**config.mk**
```make
export PLATFORM = asap7
export DESIGN_NAME = fma_write_buffer
export DESIGN_NICKNAME = d
export VERILOG_FILES = /design/src/rtl/fma_write_buffer.sv
export SDC_FILE = /design/constraint.sdc
export NUM_CORES = 1
export LEC_CHECK = 0
export ABC_AREA = 1
export BUFFER_PORTS_ARGS = -buffer_cell BUFx2_ASAP7_75t_R
export CAP_MARGIN = 20
export CORE_MARGIN = 1.2
export CORE_UTILIZATION = 35
export CORNER = WC
export DETAILED_ROUTE_END_ITERATION = 12
export SETUP_SLACK_MARGIN = 40.0
export SYNTH_ARGS = -nofsm -noshare
export SYNTH_HDL_FRONTEND = slang
export SYNTH_SLANG_ARGS = --single-unit
```
**constraint.sdc**
```tcl
# times in ps, capacitances in fF
create_clock -name clk_in -period 1050 [get_ports clk_in]
set_clock_uncertainty 15 [all_clocks]
set_input_delay 105 -clock clk_in [delete_from_list [all_inputs] [get_ports clk_in]]
set_output_delay 105 -clock clk_in [all_outputs]
set_load 3 [all_outputs]
```
**src/rtl/fma_write_buffer.sv**
```systemverilog
// Assembles lockstep FMA results into cache lines and queues them in a 2-entry FIFO for memory.
// Optional FMA_WRITE_BUFFER_STALL_EN adds a registered stall_out that is high while the FIFO is full.
module fma_write_buffer #(
   parameter int FMA_COUNT  = 2,
   parameter int WORD_WIDTH = 16,
   parameter int LINE_WIDTH = 3 * FMA_COUNT * WORD_WIDTH
) (
   input  logic                            clk_in,
   input  logic                            rst_in,
   input  logic [FMA_COUNT*WORD_WIDTH-1:0] fma_c_in,
   input  logic                            fma_valid_in,
   input  logic                            flush_in,
   input  logic                            line_ack_in,
   output logic [LINE_WIDTH-1:0]           line_out,
   output logic                            line_valid_out,
   output logic [1:0]                      slot_out,
`ifdef FMA_WRITE_BUFFER_STALL_EN
   output logic                            stall_out,
`endif
   output logic                            overflow_out
);

   localparam int CHUNK = FMA_COUNT * WORD_WIDTH;

   typedef enum logic [1:0] {EMPTY, ONE, FULL} state_t;

   state_t                  state;
   state_t                  state_next;
   logic [LINE_WIDTH-1:0]   asm_line;
   logic [LINE_WIDTH-1:0]   merged;
   logic [LINE_WIDTH-1:0]   fifo [2];
   logic                    wr_ptr;
   logic                    rd_ptr;
   logic                    do_push;
   logic                    do_pop;
   logic                    push_accept;

   // Current assembly with this cycle's results dropped into the active slot.
   always_comb begin
      merged = asm_line;
      if (fma_valid_in) begin
         case (slot_out)
            2'd0:    merged[0 +: CHUNK]       = fma_c_in;
            2'd1:    merged[CHUNK +: CHUNK]   = fma_c_in;
            default: merged[2*CHUNK +: CHUNK] = fma_c_in;
         endcase
      end
   end

   // A full FIFO can still take a line when the head leaves in the same cycle.
   assign do_push     = (fma_valid_in && slot_out == 2'd2) ||
                        (flush_in && (slot_out != 2'd0 || fma_valid_in));
   assign do_pop      = line_ack_in && (state != EMPTY);
   assign push_accept = do_push && (state != FULL || do_pop);

   always_comb begin
      state_next = state;
      if (push_accept && !do_pop) begin
         state_next = (state == EMPTY) ? ONE : FULL;
      end else if (do_pop && !push_accept) begin
         state_next = (state == FULL) ? ONE : EMPTY;
      end
   end

   always_ff @(posedge clk_in or negedge rst_in) begin
      if (!rst_in) begin
         state        <= EMPTY;
         asm_line     <= '0;
         slot_out     <= 2'd0;
         overflow_out <= 1'b0;
         fifo[0]      <= '0;
         fifo[1]      <= '0;
         wr_ptr       <= 1'b0;
         rd_ptr       <= 1'b0;
      end else begin
         state <= state_next;
         if (do_push) begin
            asm_line <= '0;
            slot_out <= 2'd0;
         end else if (fma_valid_in) begin
            asm_line <= merged;
            slot_out <= slot_out + 2'd1;
         end
         if (push_accept) begin
            fifo[wr_ptr] <= merged;
            wr_ptr       <= ~wr_ptr;
         end else if (do_push) begin
            overflow_out <= 1'b1;
         end
         if (do_pop) begin
            rd_ptr <= ~rd_ptr;
         end
      end
   end

`ifdef FMA_WRITE_BUFFER_STALL_EN
   always_ff @(posedge clk_in or negedge rst_in) begin
      if (!rst_in) begin
         stall_out <= 1'b0;
      end else begin
         stall_out <= (state_next == FULL);
      end
   end
`endif

   assign line_out       = fifo[rd_ptr];
   assign line_valid_out = (state != EMPTY);

endmodule

```
==> run metrics, run 1 <==
status completed; Clock Tree Buf Depth 3; core region area 593 um2; CP Launch Type register; Ant. Diodes 0; P_sw 424 uW; # clock sinks 295; Hold Crit Class input port to asynchronous set/reset pin; synth cell count leaders DFFASRHQNx1 (295), AO21x1 (289), NOR2x1 (289); DR WL M3 2370 um; final hold vios 0; Antenna Violating Nets Remaining 0; clock tree from TritonCTS done; max_cap viols 0; Die X 26.9 um; Synth area leader DFFASRHQNx1; final wirelength 4620 um; final setup fails 0; crit path launch slot_out[0]$_DFFE_PN0P_; slew of the pin with the lowest slew margin 311 ps; vias in the first global route 12.4k; sw frac 0.410; share of the synthesized area in the top cell type 0.533; max-slew violation count 0; final core occ 0.403; Synth cell types 22; via count 13.8k; Seq cells post-synth 295; cell family with most CP delay simple AND/OR/NAND/NOR gates; GRT overflow 0; most common cell in the synthesized netlist DFFASRHQNx1; First-pass DRT Iterations 6; Initial DRC Count 268; reg-to-reg critical path startpoint slot_out[0]$_DFFE_PN0P_; Root Driver BUFx8; first-pass GRT wire length 7070 um; Avg Cell Area, Syn 0.150 um2; Vias/cell 7.00; worst vdd ir 2.12 mV; NumNets Final 1809; largest net degree at the start of global routing 87; PortBufs 136; most used cell, CP NAND2x1; sequential power share 0.354; total power 1030 uW; Clk network pwr share 0.187; synthesis warning total 1; max incr delay on CP 170 ps; cells along the critical path NAND2x1, OAI21x1, AOI21x1, NAND2x1, BUFx5, NAND2x1, OAI21x1; wl on M2 1780 um; static leakage 2.21 uW; worst skew pair latency 125 ps; logic gate share of total power 0.459; Crit Path Max Fanout 51; post-synthesis async set-or-reset flop share 1.00; Routed WL per cell 2.35 um; post-CTS setup buffers 0; CP Data Required Time 1114 ps; min Tclk post-route 771 ps; Clk pin slew, worst setup/hold paths 23 ps; Pwr Density 4320 nW/um2; Area growth syn-to-layout 13.9%; Tcrit/Tclk final 0.735; Detail Route M4 WL 351 um; Slew HR 0.0281; die area 723 um2; H-tree depth 1; top cells by area, synth DFFASRHQNx1 (53%), AO21x1 (12%), NOR2x1 (12%), OAI21x1 (11%), NAND2x1 (4.5%); sequential fraction of the synthesis area 0.533; Setup Total Neg Slack 0 ps; Max Fclk 1300 MHz; arrival time worst endpoint 835 ps; Initial Util 0.354; P_int 607 uW; cell count after synthesis 1399; All-Layer GR Usage 0.0755; # IOs 137; # fillers 2935; die height 26.9 um; detailed placement HPWL 2930 um; slowest stage cell, crit path NAND2x1; Syn Std Cell Area 210 um2; share of layout cells above drive strength 1 0.114; WS Path Type register to register; Remaining DRCs 0; unrepaired setup endpoints after global routing false; row cnt 90; Critical Path Sink Type register; Final GP Congestion 0.558; CTS Buf Count 18; critical path buffer and inverter count 1; dominant synthesized flop cell DFFASRHQNx1
worst min-delay path, stage by stage:
cell and delay (ps):
BUFx2 19, BUFx2 24, BUFx8 52
layout make-up:
type                       instances  area, um2  share of cell area
sequential                       295        112               0.468
multi-input combinational        895       84.8               0.355
tie                              295       12.9              0.0540
timing repair buffer             162       12.6              0.0528
clock buffer                      31       6.94              0.0290
tap                              180       5.25              0.0220
inverter                         105       4.68              0.0196
clock inverter                     1     0.0729            0.000305
cells in the final DEF (no fill, tap or decap):
cell type	synthesis	final
AOI211x1	1	1
NAND2x1	107	107
TIEHIx1	1	295
BUFx3	10	5
OR3x1	1	1
INVx4	0	1
INVx1	104	102
AO21x1	289	289
INVx2	1	1
DFFASRHQNx1	295	295
BUFx16f	0	16
NOR2x1	289	289
NAND2x2	1	1
OAI21x1	195	195
NAND3x1	2	2
INVx3	0	2
AND2x2	2	2
NOR3x1	1	1
BUFx2	75	152
BUFx8	0	8
NAND3x2	1	1
BUFx6f	6	4
XNOR2x2	1	1
XOR2x2	1	1
BUFx5	0	8
AOI21x1	4	4
final timing paths:
check / endpoint / slack (ps) / depth (start not counted)
setup / recovery: fifo[105]$_DFFE_PN0P_ / 279 / 7
hold / removal: fifo[155]$_DFFE_PN0P_ / 14 / 3
setup reg to reg: fifo[105]$_DFFE_PN0P_ / 279 / 7
hold reg to reg: fifo[39]$_DFFE_PN0P_ / 86 / 2
max in group asynchronous: asm_line[60]$_DFFE_PN0P_ / 738 / 4
min in group clk_in: slot_out[1]$_DFFE_PN0P_ / 28 / 4
logic make-up after synthesis:
group | share of synthesized area
AO/OA/AOI/OAI | 0.232
AND/OR/NAND/NOR | 0.171
buffers and inverters | 0.0630
other | 0.000208
flip-flops | 0.533
XOR/XNOR | 0.00153
per-stage QoR:
step	hold WS [ps]	cell area [um2]	worst slack, ps	std cells
finish	13.9	239	279	1964
global placement	85.6	232	312	1928
floorplan	61.8	223	577	1693
detailed placement	86.4	232	294	1928
global route	20.4	239	241	1964
CTS	1.46	239	282	1962
registers in the layout, indices dropped and copies added (netlist names):
name          cells
overflow_out      1
wr_ptr            1
asm_line         96
state             2
fifo            192
rd_ptr            1
slot_out          2
power groups by stage:
stage | Clock (uW) | Sequential, uW | Combinational [uW]
5_1_grt | 204 | 370 | 504
2_1_floorplan | 0 | 366 | 382
6_report | 193 | 366 | 474
3_3_place_gp | 0 | 370 | 476
4_1_cts | 197 | 367 | 481
3_5_place_dp | 0 | 371 | 479
per-layer routing:
| layer | track usage | share of wire | vias to the layer above |
|---|---|---|---|
| M1 | - | - | 4944 |
| M2 | 0.179 | 0.39 | 8015 |
| M3 | 0.160 | 0.51 | 690 |
| M4 | 0.0165 | 0.076 | 103 |
| M5 | 0.0112 | 0.023 | 0 |
| M6 | 0 | 0 | 0 |
| M7 | 0 | 0 | - |
timing repair:
action,4_1_cts,5_1_grt
gates resized for setup,0,0
hold endpoints to repair,58,7
hold buffers,2,2
Power figures use the tool's default switching activity.
==> inputs of run 2 (changes only) <==
ABC_AREA = 0   (was 1)
clock period = 740 ps   (was 1050 ps; I/O delays follow)
==> run 2 against run 1 <==
  * Clock power up 50%
  * Worst setup slack worse by 180 ps
  * Synthesized cell count up 7.3%
==> run metrics, run 2 <==
wl on M2 2090 um (was 1780 um); Root Driver BUFx8 (unchanged); simple-gate share of the synthesized area 0.199 (was 0.171); Initial DRC Count 331 (was 268); Reg2Reg Setup Slack 188 ps (was 279 ps); slowest stage cell, crit path DFFASRHQNx1 (was NAND2x1); Ant. Diodes 0 (unchanged); unrepaired setup endpoints after global routing false (unchanged); worst skew pair latency 126 ps (was 125 ps); crit path launch rd_ptr$_DFFE_PN0P_ (was slot_out[0]$_DFFE_PN0P_); slew of the pin with the lowest slew margin 251 ps (was 311 ps); post-synthesis async set-or-reset flop share 1.00 (unchanged); max reg flops 192 (unchanged); H-tree depth 1 (unchanged); final wirelength 4730 um (was 4620 um); core region area 620 um2 (was 593 um2); fraction of the mapped netlist area in adder cells 0 (unchanged); largest family of logic cells by synthesized area compound AO/OA/AOI/OAI gates (unchanged); worst vdd ir 2.10 mV (was 2.12 mV); most frequent cells in the layout DFFASRHQNx1 (295), TIEHIx1 (295), OA21x2 (292), NAND2x1 (291), NOR2x1 (196) (was DFFASRHQNx1 (295), TIEHIx1 (295), NOR2x1 (289), AO21x1 (289), OAI21x1 (195)); Avg Cell Area, Syn 0.146 um2 (was 0.150 um2); min Tclk post-route 642 ps; Area growth syn-to-layout 13.5% (was 13.9%); top cells by area, synth DFFASRHQNx1 (51%), OA21x2 (14%), NAND2x1 (12%), AO21x1 (7.8%), NOR2x1 (7.8%) (was DFFASRHQNx1 (53%), AO21x1 (12%), NOR2x1 (12%), OAI21x1 (11%), NAND2x1 (4.5%)); share of the synthesized area in the top cell type 0.512 (was 0.533); die height 27.4 um (was 26.9 um); cell family with most CP delay flip-flops (was simple AND/OR/NAND/NOR gates); critical path buffer and inverter count 2 (was 1); Antenna Violating Nets Remaining 0 (unchanged); Reg2Reg Depth 5 (was 7); synth cell count leaders DFFASRHQNx1 (295), OA21x2 (292), NAND2x1 (291) (was DFFASRHQNx1 (295), AO21x1 (289), NOR2x1 (289)); largest net degree at the start of global routing 83 (was 87); die area 750 um2 (was 723 um2); post-CTS setup buffers 0 (unchanged); NumNets Final 1914 (was 1809); CP Data Required Time 651 ps (was 1114 ps); DR WL M3 2070 um (was 2370 um); Final WS setup 98.4 ps (was 279 ps); Detail Route M4 WL 461 um (was 351 um); Hold EP asm_line[32]$_DFFE_PN0P_; CP Launch Type register (unchanged); xor and xnor area share after synthesis 0.000734 (was 0.00153); final hold vios 0 (unchanged); Synth cell types 22 (unchanged); Initial Util 0.353 (was 0.354); Synth area leader DFFASRHQNx1 (unchanged); cells along the critical path BUFx5, NAND2x1, OA21x2, BUFx2 (was NAND2x1, OAI21x1, AOI21x1, NAND2x1, BUFx5, NAND2x1, OAI21x1); Seq cells post-synth 295 (unchanged); status completed (unchanged); worst hold stages 3; max-slew violation count 0 (unchanged); row cnt 92 (was 90); Routed WL per cell 2.28 um (was 2.35 um); Hold Crit Class input port to register (was input port to asynchronous set/reset pin); static leakage 2.25 uW (was 2.21 uW); All-Layer GR Usage 0.0742 (was 0.0755); share of layout cells above drive strength 1 0.267 (was 0.114); Die X 27.4 um (was 26.9 um); WS Path Type register to output pin (was register to register); FF-to-FF End asm_line[29]$_DFFE_PN0P_ (was fifo[105]$_DFFE_PN0P_); Setup Slack @ Placement 205 ps (was 294 ps); max_cap viols 0 (unchanged); arrival time worst endpoint 553 ps (was 835 ps); Hold Path Origin fma_c_in[0]; Tcrit/Tclk final 0.867; synthesis warning total 1 (unchanged); final setup fails 0 (unchanged); PortBufs 136 (unchanged); max incr delay on CP 179 ps (was 170 ps); via count 14.5k (was 13.8k); GRT overflow 0 (unchanged); Vias/cell 6.98 (was 7.00); Crit Path Max Fanout 40 (was 51); clock tree from TritonCTS done (unchanged); Max Fclk 1560 MHz; Hold-fix buffers, CTS 6 (was 2); # clock sinks 295 (unchanged); Critical Path Sink Type output pin (was register); final core occ 0.400 (was 0.403); dominant synthesized flop cell DFFASRHQNx1 (unchanged); Setup Total Neg Slack 0 ps (unchanged); sequential fraction of the synthesis area 0.512 (was 0.533); Clk pin slew, worst setup/hold paths 29 ps (was 23 ps); Top Registers fifo x192, asm_line x96 (unchanged); Clock Tree Buf Depth 3 (unchanged); Syn Std Cell Area 219 um2 (was 210 um2); Slew HR 0.215 (was 0.0281); # fillers 3021 (was 2935); compound-gate portion of the synthesized area 0.220 (was 0.232); Remaining DRCs 0 (unchanged); Final GP Congestion 0.536 (was 0.558); cell count after synthesis 1501 (was 1399); Pwr Density 6910 nW/um2 (was 4320 nW/um2); Largest Register fifo (unchanged); vias in the first global route 12.7k (was 12.4k); most common cell in the synthesized netlist DFFASRHQNx1 (unchanged); First-pass DRT Iterations 3 (was 6); CTS Buf Count 18 (unchanged); # IOs 137 (unchanged); first-pass GRT wire length 7300 um (was 7070 um); detailed placement HPWL 3120 um (was 2930 um); reg-to-reg critical path startpoint slot_out[1]$_DFFE_PN0P_ (was slot_out[0]$_DFFE_PN0P_)
[run 2: cell types whose count changed in the layout (fill, tap and decap cells not counted), sizes merged, moves of 2 or more]
cell | before | now
NAND3 | 3 | 0
AND2 | 2 | 4
AO211 | 0 | 2
AOI21 | 4 | 1
OAI21 | 195 | 2
AO21 | 289 | 196
NOR2 | 289 | 196
BUF | 193 | 200
AND3 | 0 | 4
OA21 | 0 | 292
NAND2 | 108 | 291
[run 2: kinds of logic after synthesis]
group           count (synthesis)
flops                         295
buf+inv                       212
xor+xnor                        1
compound gates                495
other cells                     1
simple gates                  497
[run 2: cell type report]
type                    count  area, um2  share of cell area
inverters                 104       4.59              0.0185
clock buffers              30       7.42              0.0299
well taps                 184       5.37              0.0216
tie cells                 295       12.9              0.0520
repair buffers            170       14.3              0.0578
clock inverters             1     0.0729            0.000294
flip-flops and latches    295        112               0.451
multi-input cells         993       91.6               0.369
[run 2: per-layer routing]
metal / GRT usage / share of wire
M2: 0.201 / 0.44
M3: 0.132 / 0.44
M4: 0.0200 / 0.097
M5: 0.0130 / 0.024
M6: 0 / 0
M7: 0 / 0
[run 2: how the worst max path moves through the flow]
stage / slack, ps / cells past startpoint / end
floorplan: 324 / 6 / fifo[56]$_DFFE_PN0P_
global placement: 211 / 5 / asm_line[24]$_DFFE_PN0P_
CTS: 89 / 3 / line_out[66]
finish: 98 / 4 / line_out[11]
global route: 68 / 4 / line_out[68]
detailed placement: 205 / 5 / asm_line[56]$_DFFE_PN0P_
[run 2: per-stage QoR]
stage | hold slack [ps] | cells | power, uW | instance area [um2]
after floorplan | 30.8 | 1795 | 1260 | 231
after global placement | 67.5 | 2033 | 1430 | 239
after detailed placement | 67.9 | 2033 | 1440 | 239
after CTS | 4.83 | 2070 | 1730 | 247
after global routing | 5.14 | 2072 | 1790 | 248
final | 7.91 | 2072 | 1710 | 248
[run 2: tightest hold or removal path: stages]
cell	delay [ps]
BUFx2	29
AO21x1	39
AO21x1	32
[run 2: where the power goes]
group / internal (uW) / switching [uW] / leakage, uW
registers: 527 / 108 / 0.682
clock network: 163 / 128 / 0.158
logic: 401 / 386 / 1.41
==> inputs of run 3 (changes only) <==
CORE_UTILIZATION = 28   (was 35)
RECOVER_POWER = 100   (was not set)
==> run 3 against run 2 <==
  * The flow now finishes with violations (slew limit)
  * Final area increased by 0.25%
  * Highest routed layer unchanged
  * Global-route usage decreased by 1.2 points
  * Final cell count increased by 3.6%
  * First-iteration DRC count decreased by 13%
  * Die area increased by 23%
  * Utilization decreased by 7.6 points
  * Hold slack improved by 0.23 ps
  * Wire length increased by 3.9%
  * Clock power about the same
  * Largest power group unchanged
  * Maximum frequency increased by 1.1%
==> run metrics, run 3 (synthesized netlist as in run 2, its figures left out) <==
Remaining DRCs 0 (unchanged); Routed WL per cell 2.29 um (was 2.28 um); # clock sinks 295 (unchanged); sw frac 0.364 (was 0.362); PortBufs 136 (unchanged); status finished with violations (was completed); Reg2Reg Depth 5 (unchanged); DR WL M3 2190 um (was 2070 um); die area 921 um2 (was 750 um2); Detail Route M4 WL 444 um (was 461 um); Setup Total Neg Slack 0 ps (unchanged); static leakage 2.20 uW (was 2.25 uW); via count 14.6k (was 14.5k); slew of the pin with the lowest slew margin 556 ps (was 251 ps); total power 1710 uW (about the same); max reg flops 192 (unchanged); CP Data Required Time 811 ps (was 651 ps); reg-to-reg critical path startpoint slot_out[0]$_DFFE_PN0P_ (was slot_out[1]$_DFFE_PN0P_); Top Registers fifo x192, asm_line x96 (unchanged); CP Launch Type register (unchanged); Tcrit/Tclk final 0.857 (was 0.867); Post-Layout Cell Count 2147 (was 2072); Max Fclk 1580 MHz (was 1560 MHz); arrival time worst endpoint 706 ps (was 553 ps); violated checks slew limit; die height 30.3 um (was 27.4 um); largest net degree at the start of global routing 75 (was 83); logic gate share of total power 0.461 (was 0.460); detailed placement HPWL 3290 um (was 3120 um); post-CTS setup buffers 0 (unchanged); core region area 767 um2 (was 620 um2); Initial DRC Count 287 (was 331); DP Cell Count 2109 (was 2033); WS Path Type register to register (was register to output pin); Initial Util 0.285 (was 0.353); wl on M2 2100 um (was 2090 um); # IOs 137 (unchanged); row cnt 102 (was 92); min Tclk post-route 635 ps (was 642 ps); H-tree depth 1 (unchanged); Hold-fix buffers, CTS 6 (unchanged); DP Area 242 um2 (was 239 um2); worst hold stages 3 (unchanged); Final GP Congestion 0.527 (was 0.536); Post-Layout Inst Area 249 um2 (was 248 um2); vias in the first global route 12.9k (was 12.7k); worst skew pair latency 124 ps (was 126 ps); final hold vios 0 (unchanged); Pwr Density 6880 nW/um2 (was 6910 nW/um2); max_cap viols 0 (unchanged); Clk network pwr share 0.168 (was 0.169); Clock Tree Buf Depth 3 (unchanged); Hold Crit Class input port to register (unchanged); P_int 1090 uW (about the same); Slew HR -0.738 (was 0.215); GRT overflow 0 (unchanged); final wirelength 4920 um (was 4730 um); unrepaired setup endpoints after global routing false (unchanged); NumNets Final 1917 (was 1914); CTS Buf Count 19 (was 18); final setup fails 0 (unchanged); Crit Path Max Fanout 40 (unchanged); Clk pin slew, worst setup/hold paths 25 ps (was 29 ps); Die X 30.3 um (was 27.4 um); Area growth syn-to-layout 13.8% (was 13.5%); share of layout cells above drive strength 1 0.267 (about the same); Antenna Violating Nets Remaining 0 (unchanged); P_sw 623 uW (was 621 uW); first-pass GRT wire length 7440 um (was 7300 um); Hold Path Origin fma_c_in[9] (was fma_c_in[0]); worst vdd ir 2.48 mV (was 2.10 mV); Critical Path Sink Type register (was output pin); Hold EP asm_line[41]$_DFFE_PN0P_ (was asm_line[32]$_DFFE_PN0P_); Reg2Reg Setup Slack 105 ps (was 188 ps); clock tree from TritonCTS done (unchanged); FF-to-FF End fifo[4]$_DFFE_PN0P_ (was asm_line[29]$_DFFE_PN0P_); Largest Register fifo (unchanged); Ant. Diodes 0 (unchanged); Root Driver BUFx8 (unchanged); All-Layer GR Usage 0.0624 (was 0.0742); max-slew violation count 410 (was 0); Vias/cell 6.79 (was 6.98); First-pass DRT Iterations 4 (was 3); most frequent cells in the layout DFFASRHQNx1 (295), TIEHIx1 (295), OA21x2 (292), NAND2x1 (291) (was DFFASRHQNx1 (295), TIEHIx1 (295), OA21x2 (292), NAND2x1 (291), NOR2x1 (196)); sequential power share 0.371 (about the same)
-- run 3: layout make-up --
type / count / area [um2]
clock buffers: 29 / 7.16
clock inverters: 3 / 0.248
fillers: 3557 / 519
inverters: 104 / 4.58
multi-input cells: 993 / 91.6
flip-flops and latches: 295 / 112
well taps: 256 / 7.46
tie cells: 295 / 12.9
repair buffers: 172 / 13.0
-- run 3: worst max-delay path: stages (launching register included) --
cell and delay (ps):
DFFASRHQNx1 115, INVx1 47, OAI21x1 47, AO211x2 102, BUFx2 157, OA21x2 77
-- run 3: how the worst max path moves through the flow --
stage | startpoint | to | slack [ps] | cells past startpoint
2_1_floorplan | slot_out[0]$_DFFE_PN0P_ | fifo[56]$_DFFE_PN0P_ | 324 | 6
3_3_place_gp | slot_out[0]$_DFFE_PN0P_ | fifo[72]$_DFFE_PN0P_ | 194 | 5
3_5_place_dp | slot_out[0]$_DFFE_PN0P_ | fifo[73]$_DFFE_PN0P_ | 190 | 5
4_1_cts | rd_ptr$_DFFE_PN0P_ | line_out[33] | 153 | 4
5_1_grt | slot_out[0]$_DFFE_PN0P_ | fifo[134]$_DFFE_PN0P_ | 83 | 6
6_report | slot_out[0]$_DFFE_PN0P_ | fifo[4]$_DFFE_PN0P_ | 105 | 5
-- run 3: power groups by stage --
stage                     clock [uW]  combinational, uW  sequential [uW]
after CTS                        292                802              635
final                            287                789              635
after global routing             304                838              644
after floorplan                    0                630              627
after global placement             0                793              638
after detailed placement           0                798              640
-- run 3: stage by stage --
step	worst slack [ps]	util	hold slack [ps]
4_1_cts	153	0.325	6.11
3_5_place_dp	190	0.315	67.1
5_1_grt	83.2	0.324	4.86
6_report	105	0.324	8.14
2_1_floorplan	324	-	30.8
3_3_place_gp	194	0.315	66.9
-- run 3: routing by layer --
| metal | share of wire | track usage |
|---|---|---|
| M2 | 0.43 | 0.159 |
| M3 | 0.45 | 0.115 |
| M4 | 0.090 | 0.0171 |
| M5 | 0.037 | 0.0163 |
| M6 | 0 | 0 |
| M7 | 0 | 0 |
